--- src/rtl/overlap_accum_if.sv ---
// rtl/overlap_accum_if.sv - segment input / result output handshake bundle for overlap_accum
interface overlap_accum_if #(
    parameter int W  = 21,
    parameter int OW = 43
);
    logic          in_valid;
    logic          in_ready;
    logic [W-1:0]  in_data;
    logic          out_valid;
    logic          out_ready;
    logic [OW-1:0] out_data;

    // Producer/consumer side (testbench or upstream logic)
    modport master (
        output in_valid,
        output in_data,
        output out_ready,
        input  in_ready,
        input  out_valid,
        input  out_data
    );

    // Accumulator side
    modport slave (
        input  in_valid,
        input  in_data,
        input  out_ready,
        output in_ready,
        output out_valid,
        output out_data
    );
endinterface

--- src/rtl/overlap_accum.sv ---
// rtl/overlap_accum.sv - GF(2) overlapped XOR accumulation of K partial-product segments
module overlap_accum #(
    parameter int  W  = 21,
    parameter int  S  = 11,
    parameter int  K  = 3,
    localparam int OW = (K - 1) * S + W,
    localparam int CW = $clog2(K + 1)
) (
    input  logic          clk,
    input  logic          rst_n,
    input  logic          abort,
    overlap_accum_if.slave bus,
    output logic [CW-1:0] seg_cnt
);

    generate
        if (S < 1 || S > W || K < 2) begin : g_bad_params
            $error("overlap_accum: need 1 <= S <= W and K >= 2");
        end
    endgenerate

    typedef enum logic [1:0] {
        IDLE  = 2'd0,
        ACCUM = 2'd1,
        DONE  = 2'd2
    } state_t;

    state_t        state;
    state_t        state_next;
    logic [OW-1:0] acc;
    logic [OW-1:0] acc_next;
    logic [OW-1:0] seg_term;
    logic [CW-1:0] cnt_next;
    logic          xfer;
    logic          out_xfer;

    // Handshake outputs decode from registered state only
    assign bus.in_ready  = (state != DONE);
    assign bus.out_valid = (state == DONE);
    assign bus.out_data  = (state == DONE) ? acc : '0;
    assign xfer          = bus.in_valid && bus.in_ready;
    assign out_xfer      = bus.out_valid && bus.out_ready;

    // Place the incoming segment at the offset of its index; other bits stay zero
    always_comb begin
        seg_term = '0;
        for (int i = 0; i < K; i++) begin
            if (seg_cnt == CW'(i)) begin
                seg_term[i*S +: W] = bus.in_data;
            end
        end
    end

    // Next-state, accumulator and segment counter decision
    always_comb begin
        state_next = state;
        acc_next   = acc;
        cnt_next   = seg_cnt;
        case (state)
            IDLE, ACCUM: begin
                if (abort) begin
                    state_next = IDLE;
                    acc_next   = '0;
                    cnt_next   = '0;
                end else if (xfer) begin
                    acc_next   = acc ^ seg_term;
                    cnt_next   = seg_cnt + CW'(1);
                    state_next = (seg_cnt == CW'(K - 1)) ? DONE : ACCUM;
                end
            end
            DONE: begin
                if (out_xfer) begin
                    state_next = IDLE;
                    acc_next   = '0;
                    cnt_next   = '0;
                end
            end
            default: begin
                state_next = IDLE;
                acc_next   = '0;
                cnt_next   = '0;
            end
        endcase
    end

    // State, accumulator and counter registers with asynchronous clear
    always_ff @(posedge clk or negedge rst_n) begin
        if (!rst_n) begin
            state   <= IDLE;
            acc     <= '0;
            seg_cnt <= '0;
        end else begin
            state   <= state_next;
            acc     <= acc_next;
            seg_cnt <= cnt_next;
        end
    end

endmodule

--- src/flat_wrapper.sv ---
// flat-port wrapper written by rule: the top's interface ports become plain ports
module overlap_accum_flat 
#(
    parameter int  W  = 21,
    parameter int  S  = 11,
    parameter int  K  = 3,
    localparam int OW = (K - 1) * S + W,
    localparam int CW = $clog2(K + 1)
)
  (clk, rst_n, abort, seg_cnt, bus_in_valid, bus_in_data, bus_out_ready, bus_in_ready, bus_out_valid, bus_out_data);
  overlap_accum_if #(.W(W), .OW(((K - 1) * S + W))) bus_i ();
  input  logic clk;
  input  logic rst_n;
  input  logic abort;
  output logic [CW-1:0] seg_cnt;
  input wire logic [$bits(bus_i.in_valid)-1:0] bus_in_valid;
  input wire logic [$bits(bus_i.in_data)-1:0] bus_in_data;
  input wire logic [$bits(bus_i.out_ready)-1:0] bus_out_ready;
  output wire logic [$bits(bus_i.in_ready)-1:0] bus_in_ready;
  output wire logic [$bits(bus_i.out_valid)-1:0] bus_out_valid;
  output wire logic [$bits(bus_i.out_data)-1:0] bus_out_data;
  assign bus_i.in_valid = bus_in_valid;
  assign bus_i.in_data = bus_in_data;
  assign bus_i.out_ready = bus_out_ready;
  assign bus_in_ready = bus_i.in_ready;
  assign bus_out_valid = bus_i.out_valid;
  assign bus_out_data = bus_i.out_data;
  overlap_accum #(.W(W), .S(S), .K(K)) u_core (.clk(clk), .rst_n(rst_n), .abort(abort), .bus(bus_i), .seg_cnt(seg_cnt));
endmodule
--- config.mk ---
export PLATFORM = asap7
export DESIGN_NAME = overlap_accum_flat
export DESIGN_NICKNAME = d
export VERILOG_FILES = /design/src/rtl/overlap_accum_if.sv /design/src/rtl/overlap_accum.sv /design/src/flat_wrapper.sv
export SDC_FILE = /design/constraint.sdc
export NUM_CORES = 1
export LEC_CHECK = 0
export ABC_CLOCK_PERIOD_IN_PS = 225
export BUFFER_PORTS_ARGS = -buffer_cell BUFx4_ASAP7_75t_R
export CORE_ASPECT_RATIO = 1.4
export CORE_MARGIN = 1
export CORE_UTILIZATION = 45
export CORNER = BC
export DETAILED_ROUTE_END_ITERATION = 10
export PLACE_DENSITY = 0.71
export SLEW_MARGIN = 15
export SYNTH_ARGS = -nofsm -noshare
export SYNTH_HDL_FRONTEND = slang
export SYNTH_SLANG_ARGS = --single-unit
export TNS_END_PERCENT = 5
--- constraint.sdc ---
# times in ps, capacitances in fF
create_clock -name clk -period 225 [get_ports clk]
set_input_delay 11.25 -clock clk [delete_from_list [all_inputs] [get_ports clk]]
set_output_delay 11.25 -clock clk [all_outputs]
set_load 0.5 [all_outputs]
--- asap7_excerpts/config.mk ---
# Some lines of asap7/config.mk
# A value set with ?= is a default, which the design's own settings replace.
export DONT_USE_CELLS          = *x1p*_ASAP7* *xp*_ASAP7*
export DONT_USE_CELLS          += SDF* ICG*
export IO_PLACER_H             ?= M4
export IO_PLACER_V             ?= M5
export PLACE_DENSITY ?= 0.60
export MIN_ROUTING_LAYER       ?= M2
export MIN_CLK_ROUTING_LAYER   ?= M4
export MAX_ROUTING_LAYER       ?= M7
--- asap7_excerpts/tech.lef ---
# Some lines of asap7/lef/asap7_tech_1x_201209.lef
LAYER M1
  TYPE ROUTING ;
  DIRECTION VERTICAL ;
  PITCH 0.036 ;
  WIDTH 0.018 ;
END M1
LAYER M2
  TYPE ROUTING ;
  DIRECTION HORIZONTAL ;
  WIDTH 0.018 ;
  PITCH 0.045 0.036 ;
END M2
LAYER M3
  TYPE ROUTING ;
  DIRECTION VERTICAL ;
  PITCH 0.036 ;
  WIDTH 0.018 ;
END M3
LAYER M4
  TYPE ROUTING ;
  DIRECTION HORIZONTAL ;
  PITCH 0.048 ;
  WIDTH 0.024 ;
END M4
LAYER M5
  TYPE ROUTING ;
  DIRECTION VERTICAL ;
  PITCH 0.048 ;
  WIDTH 0.024 ;
END M5
LAYER M6
  TYPE ROUTING ;
  DIRECTION HORIZONTAL ;
  PITCH 0.064 ;
  WIDTH 0.032 ;
END M6
LAYER M7
  TYPE ROUTING ;
  DIRECTION VERTICAL ;
  PITCH 0.064 ;
  WIDTH 0.032 ;
  TYPE ROUTING ;
  DIRECTION VERTICAL ;
END M7
# Some lines of asap7/lef/asap7sc7p5t_28_R_1x_220121a.lef
SITE asap7sc7p5t
  CLASS CORE ;
  SIZE 0.054 BY 0.270 ;
END asap7sc7p5t
--- asap7_excerpts/setRC.tcl ---
# Some lines of asap7/setRC.tcl
# Resistance in kohm and capacitance in fF, per um of wire. Final timing uses extracted values instead.
set_layer_rc -layer M2 -resistance 4.62311E-02 -capacitance 1.84542E-01
set_layer_rc -layer M3 -resistance 3.63251E-02 -capacitance 1.53955E-01
set_layer_rc -layer M4 -resistance 2.03083E-02 -capacitance 1.89434E-01
set_layer_rc -layer M5 -resistance 1.93005E-02 -capacitance 1.71593E-01
set_layer_rc -layer M6 -resistance 1.18619E-02 -capacitance 1.76146E-01
set_layer_rc -layer M7 -resistance 1.25311E-02 -capacitance 1.47030E-01
set_wire_rc -signal -resistance 3.23151E-02 -capacitance 1.73323E-01
set_wire_rc -clock -resistance 5.13971E-02 -capacitance 1.44549E-01
--- asap7_excerpts/cells.lib ---
/* Excerpt of the cell library that the flow read, with its values unchanged. Cells: for some kinds
   of gate, the type with the most instances after synthesis (run 1). It also covers part of the
   worst setup path after layout (run 1). Some of that path's arcs have their delay table, with only
   the index points near the path's slews and loads. Further tables are examples, with their first
   few index points only. Units and nominal conditions, the same in each file, are given once.
   Everything else is left out. */
/* asap7/lib/NLDM/asap7sc7p5t_INVBUF_RVT_FF_nldm_220122.lib.gz */
library (asap7sc7p5t_INVBUF_RVT_FF_nldm_211120) {
  delay_model : table_lookup;
  capacitive_load_unit (1,ff);
  leakage_power_unit : "1pW";
  time_unit : "1ps";
  voltage_unit : "1V";
  nom_temperature : 0;
  nom_voltage : 0.77;
  operating_conditions (PVT_0P77V_0C) {
    process : 1;
    temperature : 0;
    voltage : 0.77;
  }
  lu_table_template (delay_template_7x7_x1) {
    variable_1 : input_net_transition;
    variable_2 : total_output_net_capacitance;
  }
  cell (BUFx4_ASAP7_75t_R) {
    area : 0.10206;
    pin (Y) {
      direction : output;
      function : "A";
      max_capacitance : 184.32;
      timing () {
        related_pin : "A";
        timing_sense : positive_unate;
        timing_type : combinational;
        cell_fall (delay_template_7x7_x1) {
          index_1 ("10, 20");
          index_2 ("2.88, 5.76");
          values ( \
            "20.4529, 23.065", \
            "23.9217, 26.5185" \
          );
        }
      }
    }
    pin (A) {
      direction : input;
      capacitance : 0.581966;
      rise_capacitance : 0.581966;
      fall_capacitance : 0.581489;
    }
  }
  cell (BUFx6f_ASAP7_75t_R) {
    area : 0.1458;
    pin (Y) {
      direction : output;
      function : "A";
      max_capacitance : 184.32;
      timing () {
        related_pin : "A";
        timing_sense : positive_unate;
        timing_type : combinational;
        cell_rise (delay_template_7x7_x1) {
          index_1 ("10, 20, 40");
          index_2 ("46.08, 92.16");
          values ( \
            "33.1754, 54.0266", \
            "35.7968, 56.5456", \
            "39.4394, 60.216" \
          );
        }
      }
    }
    pin (A) {
      direction : input;
      capacitance : 1.33316;
      rise_capacitance : 1.33316;
      fall_capacitance : 1.32962;
    }
  }
  cell (INVx3_ASAP7_75t_R) {
    area : 0.0729;
    pin (Y) {
      direction : output;
      function : "!A";
      max_capacitance : 92.16;
      timing () {
        related_pin : "A";
        timing_sense : negative_unate;
        timing_type : combinational;
        cell_fall (delay_template_7x7_x1) {
          index_1 ("20, 40");
          index_2 ("2.88, 5.76");
          values ( \
            "8.23703, 11.5694", \
            "10.3766, 14.8628" \
          );
        }
      }
    }
    pin (A) {
      direction : input;
      capacitance : 1.95945;
      rise_capacitance : 1.95867;
      fall_capacitance : 1.95945;
    }
  }
}
/* asap7/lib/NLDM/asap7sc7p5t_SIMPLE_RVT_FF_nldm_211120.lib.gz */
library (asap7sc7p5t_SIMPLE_RVT_FF_nldm_250407) {
  lu_table_template (delay_template_7x7) {
    variable_1 : input_net_transition;
    variable_2 : total_output_net_capacitance;
  }
  cell (AND2x2_ASAP7_75t_R) {
    area : 0.08748;
    cell_leakage_power : 91.3895;
    leakage_power () {
      value : 91.3895;
    }
    pin (Y) {
      direction : output;
      function : "(A * B)";
      max_capacitance : 92.16;
    }
    pin (A) {
      direction : input;
      capacitance : 0.565527;
      rise_capacitance : 0.565527;
      fall_capacitance : 0.554236;
    }
    pin (B) {
      direction : input;
      capacitance : 0.577011;
      rise_capacitance : 0.576139;
      fall_capacitance : 0.577011;
    }
  }
  cell (NAND2x2_ASAP7_75t_R) {
    area : 0.1458;
    pin (Y) {
      direction : output;
      function : "(!A) + (!B)";
      max_capacitance : 92.16;
      timing () {
        related_pin : "A";
        timing_sense : negative_unate;
        timing_type : combinational;
        cell_rise (delay_template_7x7) {
          index_1 ("5, 10, 20, 40");
          index_2 ("2.88, 5.76, 11.52");
          values ( \
            "9.71987, 13.6363, 21.3366", \
            "11.3785, 15.3199, 23.0438", \
            "14.6549, 18.7669, 26.515", \
            "19.5022, 24.8643, 33.517" \
          );
        }
      }
    }
    pin (A) {
      direction : input;
      capacitance : 2.09909;
      rise_capacitance : 2.09909;
      fall_capacitance : 2.03619;
    }
    pin (B) {
      direction : input;
      capacitance : 2.22176;
      rise_capacitance : 2.21795;
      fall_capacitance : 2.22176;
    }
  }
  cell (NOR2x1_ASAP7_75t_R) {
    area : 0.08748;
    cell_leakage_power : 45.8729;
    leakage_power () {
      value : 45.8729;
    }
    pin (Y) {
      direction : output;
      function : "(!A * !B)";
      max_capacitance : 46.08;
      timing () {
        related_pin : "B";
        timing_sense : negative_unate;
        timing_type : combinational;
        cell_fall (delay_template_7x7) {
          index_1 ("40, 80, 160");
          index_2 ("0.72, 1.44");
          values ( \
            "11.1162, 14.5169", \
            "14.1667, 18.6409", \
            "18.2503, 24.149" \
          );
        }
      }
    }
    pin (A) {
      direction : input;
      capacitance : 1.08944;
      rise_capacitance : 1.05275;
      fall_capacitance : 1.08944;
    }
    pin (B) {
      direction : input;
      capacitance : 1.10419;
      rise_capacitance : 1.10419;
      fall_capacitance : 1.10223;
    }
  }
}
/* asap7/lib/NLDM/asap7sc7p5t_SEQ_RVT_FF_nldm_220123.lib */
library (asap7sc7p5t_SEQ_RVT_FF_nldm_220123) {
  lu_table_template (delay_template_7x7) {
    variable_1 : input_net_transition;
    variable_2 : total_output_net_capacitance;
  }
  power_lut_template (passive_power_template_7x1) {
    variable_1 : input_transition_time;
  }
  cell (DFFASRHQNx1_ASAP7_75t_R) {
    area : 0.37908;
    leakage_power () {
      value : 190.671;
    }
    pin (QN) {
      direction : output;
      function : "IQN";
      max_capacitance : 46.08;
      timing () {
        related_pin : "CLK";
        timing_sense : non_unate;
        timing_type : rising_edge;
        cell_rise (delay_template_7x7) {
          index_1 ("10, 20");
          index_2 ("0.72, 1.44, 2.88, 5.76");
          values ( \
            "38.459, 42.001, 47.8334, 57.5094", \
            "41.1668, 44.7092, 50.5411, 60.2201" \
          );
        }
      }
    }
    pin (CLK) {
      direction : input;
      capacitance : 0.503152;
      rise_capacitance : 0.503152;
      fall_capacitance : 0.502958;
      internal_power () {
        when : "(!D * !RESETN * !SETN * !QN)";
        rise_power (passive_power_template_7x1) {
          index_1 ("5, 10, 20");
          values ( \
            "0.3345, 0.32966, 0.324972" \
          );
        }
      }
    }
    pin (D) {
      direction : input;
      capacitance : 0.623429;
      rise_capacitance : 0.623429;
      fall_capacitance : 0.620511;
    }
    pin (RESETN) {
      direction : input;
      capacitance : 0.802909;
      rise_capacitance : 0.802909;
      fall_capacitance : 0.800303;
    }
    pin (SETN) {
      direction : input;
      capacitance : 1.16446;
      rise_capacitance : 1.16211;
      fall_capacitance : 1.16446;
    }
    ff (IQN,IQNN) {
      clear : "!SETN";
      clocked_on : "CLK";
      next_state : "!D";
      preset : "!RESETN";
    }
  }
}
Use of the excerpt's cells after synthesis (run 1)

Instances and area:

| cell type        | number | area of all instances (µm²) |
|---|---|---|
| DFFASRHQNx1      | 47     | 17.817 |
| AND2x2           | 45     | 3.937 |
| NOR2x1           | 44     | 3.849 |
| BUFx6f           | 5      | 0.729 |
| INVx3            | 2      | 0.146 |
| NAND2x2          | 1      | 0.146 |
| other types (18) | 165    | 19.406 |
| all cells        | 309    | 46.029 |

Worst setup path after layout (run 1), arc by arc

Loads are pin plus wire capacitance. Wire resistance can move a delay away from a plain table lookup.

Kind: register -> output
Clock arrival at the launching flip-flop: 43.6 ps

Arc by arc:

| cell type   | arc       | transitions  | wire delay to the input (ps) | slew at the input (ps) | load capacitance (fF) | cell delay (ps) | arrival at the output (ps) |
|---|---|---|---|---|---|---|---|
| DFFASRHQNx1 | CLK -> QN | rise -> rise | 0.0                          | 19.7                   | 2.83                  | 50.1            | 93.7 |
| INVx3       | A -> Y    | rise -> fall | 0.3                          | 27.4                   | 3.92                  | 10.3            | 104.2 |
| NAND2x2     | A -> Y    | fall -> rise | 0.2                          | 13.3                   | 3.51                  | 13.3            | 117.7 |
| BUFx6f      | A -> Y    | rise -> rise | 0.2                          | 19.8                   | 53.60                 | 30.7            | 148.6 |
| NOR2x1      | B -> Y    | rise -> fall | 20.9                         | 88.8                   | 0.63                  | 14.0            | 183.6 |
| BUFx4       | A -> Y    | fall -> fall | 0.0                          | 17.6                   | 0.67                  | 21.1            | 204.7 |

Data arrival time: 204.8 ps
Required time: 213.8 ps
Slack: 9.0 ps

==> results.txt, run 1 <==
The peak ir drop on the vdd network is 4.58 mV. The die extent in x is between 10 and 15 µm. The via count is approximately 3,200. Data on the critical path is required at its endpoint by roughly 210 ps. After floorplanning, the core was sized to cover between 100 and 150 µm².

The top cell types in the final layout, fill and taps aside, are BUFx4 (77), DFFASRHQNx1 (47), TIEHIx1 (47), AND2x2 (45), NOR2x1 (44). The largest single stage delay on the critical path is between 50 and 60 ps. The overall routing resource usage is 7.84%. The sequential area share after synthesis came out at around 39%. The first TritonRoute pass finished after 3 iterations. The layout cell share with drive strength beyond 1 came out at between 40 and 50%. The minimum period implied by the final worst setup slack is between 200 and 250 ps. The post-route fraction of the period consumed by the critical path is a little over nine tenths.

On the critical path, the stage with the largest delay is an instance of DFFASRHQNx1. The leakage power is about 32 nW. The number of antenna cells inserted came out at 0. The final global-route overflow total came out at 0. Along the worst path, the maximum fanout reaches 44.

Timing would allow up to about 4.6 GHz. TritonCTS built the clock tree. The share of synthesized flip-flops with an asynchronous set or reset is 100%. The count of unique library cells instantiated by Yosys came out at 24. The number of warnings printed during yosys synthesis is 1.

In this run the tool buffered the top-level ports with 72 buffer cells. The power density of the placed cells is between 15,000 and 20,000 nW/µm². The critical path in this run is classified as reg2out.

Setup repair after global routing left no endpoint under its margin. The number of resized instances in the post-cts repair step came out at 0. The iteration-0 DRC count of the detailed router is 84.

The count of fill cells added during filler insertion came out at roughly 590. The number of cell rows is 44. The register-to-register path setup slack came out at 30 ps. The number of buffers on the longest clock path is 2. The setup clock skew after layout came out at around 3.2 ps. The synthesis-to-layout area growth came out at 24.9%. The max-slew violation count is 0.

The actual transition at the worst max-transition pin is roughly 160 ps. The number of cells produced by synthesis came out at a little over 300. The deepest level of the CTS H-tree came out at 2. The floorplan step set the die height to around 14 µm. The area after detailed placement came out at between 50 and 60 µm². Leaving out fill and tap cells, the most frequent cell in the layout is BUFx4. Summed over all nets, the half-perimeter wirelength after detailed placement is between 600 and 700 µm.

The mean number of vias per cell came out at just over 6. The final net count came out at about 450. The min-delay analysis places its worst path in the category in2reg.

The total area of multi-input combinational cells came out at 25.2 µm². The total count of hold-check failures in the final report came to 0. The arrival time at the worst endpoint is 205 ps. STA classifies the critical path endpoint as an output port. The TritonCTS sink count is 47. The register area is ~18 µm². After detailed routing, the average wire length per cell comes to between 1.5 and 2 µm. The tree is rooted in a BUFx4.

The setup TNS is 0 ps. The number of ports placed on the die boundary came out at 73. The clock buffer count from CTS is 5. Traced cell by cell, the critical path runs through INVx3, NAND2x2, BUFx6f, NOR2x1, BUFx4. The overall power came out at between 0.8 and 0.9 mW.

The number of remaining DRC errors is 0. For this run, the leading register cell type out of synthesis is DFFASRHQNx1. The synthesized netlist occupies a cell area of 46.0 µm².

The worst-case headroom to the max-slew limit came out at 50.1%. The maximum number of pins on one net before global-route repair came out at 48. The starting density of the core came out at between 40% and 50%.

The count of cells along the worst register-to-register path came out at 6. In this run the mean area of a mapped cell was approximately 0.15 µm². The via count of the first global-routing pass is 2,929. The number of routed nets with antenna violations came out at 0. The weighted congestion reported at the end of routability-driven placement came out at 0.525. Once layout is done, the placed cells without fillers occupy roughly 57 µm². The worst setup path is launched from a register. The setup violation total in the final timing report is 0. After clock tree synthesis, the clock-pin slew on the worst setup and hold paths is about 20 ps. The clock insertion delay at the later pin of the skew report is roughly 44 ps. The depth of the worst hold-timing path came out at 4. The floorplan step defined a die boundary enclosing approximately 150 µm². The routed wire length came out at 924 µm.

The number of flip-flops and latches in the synthesized netlist is 47. The run finished with clean final reports. The first global-routing pass estimated 1460 µm of wire. Across the run, the number of max-cap violations was 0.
-- timing repair --
item,in CTS,in global routing
setup buffers,0,0
hold buffers,4,1
endpoints found under the hold margin,49,1
-- synthesized netlist by cell type, types with 3 or more instances --
cell type / number / share of area [%]
XNOR2x1: 35 / 13
OA211x2: 11 / 2.8
NOR2x1: 44 / 8.4
BUFx6f: 5 / 1.6
AND2x2: 45 / 8.6
AND4x1: 21 / 4.7
AND3x1: 20 / 3.8
DFFASRHQNx1: 47 / 39
AND5x1: 13 / 3.3
BUFx2: 13 / 2.1
XNOR2x2: 8 / 2.8
AND2x4: 10 / 3.2
BUFx3: 8 / 1.5
INVx2: 3 / 0.38
AO21x1: 14 / 2.7
-- stage by stage --
stage / util [%] / setup WS, ps / std cells / hold WS (ps)
2_1_floorplan: - / 46.7 / 355 / -5.65
3_3_place_gp: 55.8 / 41.3 / 495 / 30.5
3_5_place_dp: 55.8 / 38.7 / 495 / 29.9
4_1_cts: 57.0 / 13.8 / 507 / 0.207
5_1_grt: 57.1 / 0.232 / 508 / 2.75
6_report: 57.1 / 9.00 / 508 / 4.21
-- state kept, by name (all words and copies together), names as in the netlist --
name and flops:
u_core.acc 43, u_core.state 2, u_core.seg_cnt 2
-- critical path, delay by kind of cell, from the launching register on --
family,cells,cell delay (ps)
buf+inv,3,62
flops,1,50
simple gates,2,27
-- final timing paths --
| check | from | to |
|---|---|---|
| min reg2reg | u_core.acc[22] | u_core.acc[22] |
| max in group asynchronous | rst_n | u_core.acc[32] |
| max reg2reg | u_core.state[0] | u_core.acc[9] |
| min | bus_in_data[18] | u_core.acc[40] |
| max | u_core.state[1] | bus_out_data[10] |
| min in group asynchronous | rst_n | u_core.acc[4] |
-- power breakdown --
part           total [mW]  leakage, nW  internal, mW  switching, mW
registers           0.336         4.92         0.282         0.0537
logic               0.368         26.8         0.216          0.152
clock network       0.194        0.696        0.0947         0.0995
total               0.898         32.4         0.593          0.305
-- cell type report --
cell class	instances	area share [%]
tie cells	47	3.58
repair buffers	85	14.9
multi-input cells	227	43.8
flip-flops and latches	47	31.0
inverters	6	0.634
clock buffers	8	1.55
well taps	88	4.46
-- metal layers --
layer / up-vias / routed length [µm] / GRT usage, %
M6: 0 / 0 / 0
M1: 1154 / - / -
M5: 0 / 33 / 2.50
M3: 184 / 501 / 16.4
M4: 42 / 84 / 2.73
M7: - / 0 / 0
M2: 1779 / 304 / 16.5
-- cells by family after synthesis --
family	after synthesis	share of synthesized area, %
compound gates	26	5.70
simple gates	158	32.9
buf+inv	34	6.46
flops	47	38.7
other cells	1	0.0950
xor+xnor	43	16.1
(Power assumes the default switching activity.)
==> inputs of run 2 (changes only) <==
CORE_ASPECT_RATIO = unset   (was 1.4)
SLEW_MARGIN = 30   (was 15)
==> run 2 against run 1 <==
Compared with the run above:
- first-iteration DRC count rose by 52%
- count of clock-buffer cells in the layout down 1
- maximum frequency up 2.8%
- critical path type unchanged
- largest power group unchanged
- clock skew increased by 0.83 ps
- utilization fell by 0.18 points
- hold slack worse by 2.1 ps
- global-route usage is 0.11 points lower
- cell area shrank 0.69%
- sequential share of layout area rose by 0.21 points
- sequential cell count stayed put
==> results.txt, run 2 (synthesis gave the netlist of run 1 again) <==
The number of routed nets with antenna violations was 0 (unchanged). The area after detailed placement is 56.0 µm² (-0.36%). The arrival time at the worst endpoint came out at 199 ps (-6 ps). The number of antenna cells inserted is 0 (unchanged). The maximum number of pins on one net before global-route repair came to 48 (unchanged).

The power density of the placed cells came out at 15,500 nW/µm² (-0.98%). The via count is 3,171 (+0.38%). The utilization after layout came out at 56.9% (-0.18 points). The die boundary height is 12.1 µm (-13%). The startpoint kind of the worst setup timing path is a register.

The routed wire length is 917 µm (-0.76%). The starting density of the core came to 45.9% (+0.17 points). The clock-pin transition on the worst setup and hold timing paths is 30 ps (+10 ps). Compared with the post-synthesis result, the final layout area differs by 24.0%. The quantity of I/O buffers inserted on ports was 72 (unchanged). The final global-route overflow total came to 0 (unchanged). The class of the most critical setup path is reg2out. The layout cell share with drive strength beyond 1 is 41.6% (+0.14 points). The leakage power came to 32.5 nW (+0.16%). The number of ports placed on the die boundary came out at 73 (unchanged). The flip-flop count of the largest register, all copies and words added is 43 (unchanged). The area of all placed cells without fillers came out at 57.1 µm² (-0.69%). The overall routing resource usage is 7.74% (-0.11 points).

The count of placed standard cells in the final layout, fillers left out came out at 495 (-2.6%). The clock insertion delay at the later pin of the skew report is 41 ps (-3 ps). The actual transition at the worst max-transition pin came out at 161 ps (+0.948 ps). The number of maximum-capacitance constraint violations is 0 (unchanged). The count of cells along the worst register-to-register path came out at 6 (unchanged).

The M2 layer wirelength in the final routing is 334 µm (+9.9%). The die extent in x is 12.1 µm (+15%). The highest metal layer with signal wires is M5. The number of buffers on the longest clock path came out at 2 (unchanged).

The run finished with clean final reports. The final net count came out at 447 (+0.45%). The via count of the first global-routing pass came out at 2,927 (-0.068%). The library cell used most frequently in the layout, excluding fill and tap cells, is BUFx4.

The critical-path maximum fanout came out at 23 (-48%). The peak clock frequency supported by timing is 4.76 GHz (+2.8%). The number of resized instances in the post-cts repair step came out at 0 (unchanged). The max-slew violation count is 0 (unchanged).

The required time of the critical path is 214 ps (about the same). The average wire length per cell after detail routing is 1.85 µm (+1.8%). The detailed placer's ending HPWL is 689 µm (+0.91%).

STA classifies the critical path endpoint as an output port. The mean number of vias per cell is 6.41 (+3.0%). The worst hold-check path type is in2reg. The die footprint came out at 147 µm² (-0.39%). The TritonCTS sink count came out at 47 (unchanged). The peak ir drop on the vdd network is 4.11 mV (-10%). The tree is rooted in a BUFx2. The weighted congestion reported at the end of routability-driven placement came out at 0.542 (+3.3%). The depth of the worst hold-timing path is 4 (unchanged). TritonCTS built the clock tree. The top register by number of flip-flops is u_core.acc. The minimum period implied by the final worst setup slack came out at 210 ps (-5.80 ps). The worst hold path terminates at u_core.state[1]. The setup TNS came out at 0 ps (unchanged). The total count of hold-check failures in the final report is 0 (unchanged). The routed wire length on M3 came out at 451 µm (-10%). The worst register-to-register path begins at u_core.state[1]. The post-route fraction of the period consumed by the critical path is 93.4% (-2.6 points). The deepest level of the CTS H-tree is 2 (unchanged). The placed cell count is 484 (-2.2%).

The library cells used most frequently in the layout, excluding fill and tap cells, are BUFx4 (72), DFFASRHQNx1 (47), TIEHIx1 (47), AND2x2 (45), NOR2x1 (44). The number of search-and-repair iterations in the first detailed-routing pass is 4 (+1). The placeable core region is 100 µm² (-0.38%). The iteration-0 DRC count of the detailed router came out at 128 (+52%). The M4 layer wire length in the routed design is 96 µm (+14%). The endpoint of the worst-slack reg-to-reg timing path is u_core.acc[30]. The largest registers in the layout are u_core.acc (43), u_core.seg_cnt (2), u_core.state (2). The number of cell rows is 37 (-16%). The number of remaining DRC errors came out at 0 (unchanged). Setup repair after global routing left no endpoint under its margin. The setup violation total in the final timing report was 0 (unchanged). The clock buffer count from CTS came out at 5 (unchanged). The setup clock skew after layout came out at 3.99 ps (+0.828 ps). The worst-case headroom to the max-slew limit came out at 49.8% (-0.30 points). The register-to-register path setup slack is 23 ps (-8 ps). In this run the most critical hold path is launched from bus_out_ready. The overall power was 0.883 mW (-1.7%).

The wire length of the first global-routing pass came out at 1470 µm (+0.82%).
-- run 2: cell count changes in the layout (fill, tap and decap cells not counted) --
cell | previous run | this run
BUFx2 | 7 | 9
BUFx3 | 5 | 9
BUFx4 | 77 | 72
BUFx6f | 3 | 2
BUFx8 | 0 | 1
-- run 2: critical path, stage by stage (launching register included) --
cell	delay (ps)
DFFASRHQNx1	52
INVx3	10
NAND2x2	14
BUFx3	33
NOR2x1	14
BUFx4	21
-- run 2: timing repair --
item,in CTS,in global routing
endpoints found under the hold margin,49,0
setup buffers,0,0
hold buffers,4,0
endpoints found under the setup margin,0,0
-- run 2: area by class of cell --
cell class | instances | area [µm²]
inverter | 6 | 0.365
tie | 47 | 2.06
clock buffer | 7 | 0.773
multi-input combinational | 227 | 25.2
timing repair buffer | 87 | 8.72
tap | 74 | 2.16
sequential | 47 | 17.8
fill | 556 | 43.3
-- run 2: metal layers --
metal  vias to the layer above  track usage, %
M4                          43            2.51
M6                           0               0
M2                        1734            17.9
M5                           0            2.26
M3                         234            15.3
M7                           -               0
M1                        1160               -
-- run 2: power breakdown --
| part | internal, mW | switching [mW] |
|---|---|---|
| combinational | 0.217 | 0.154 |
| sequential | 0.282 | 0.0537 |
| clock | 0.0804 | 0.0967 |
| total | 0.579 | 0.304 |
-- run 2: per-stage QoR --
stage	setup slack, ps	hold WS (ps)
floorplan	46.7	-5.65
global placement	31.6	29.4
detailed placement	28.4	29.8
CTS	16.1	1.33
global route	5.38	0.584
finish	14.8	2.12
-- run 2: worst max path at each step --
| stage | startpoint | to | slack (ps) | cells after the start |
|---|---|---|---|---|
| floorplan | u_core.state[0] | u_core.acc[0] | 47 | 7 |
| global placement | u_core.state[1] | u_core.acc[30] | 32 | 6 |
| detailed placement | u_core.state[1] | u_core.acc[29] | 28 | 6 |
| CTS | u_core.state[1] | bus_out_data[1] | 16 | 5 |
| global route | u_core.state[1] | bus_out_data[2] | 5 | 5 |
| finish | u_core.state[1] | bus_out_data[1] | 15 | 5 |
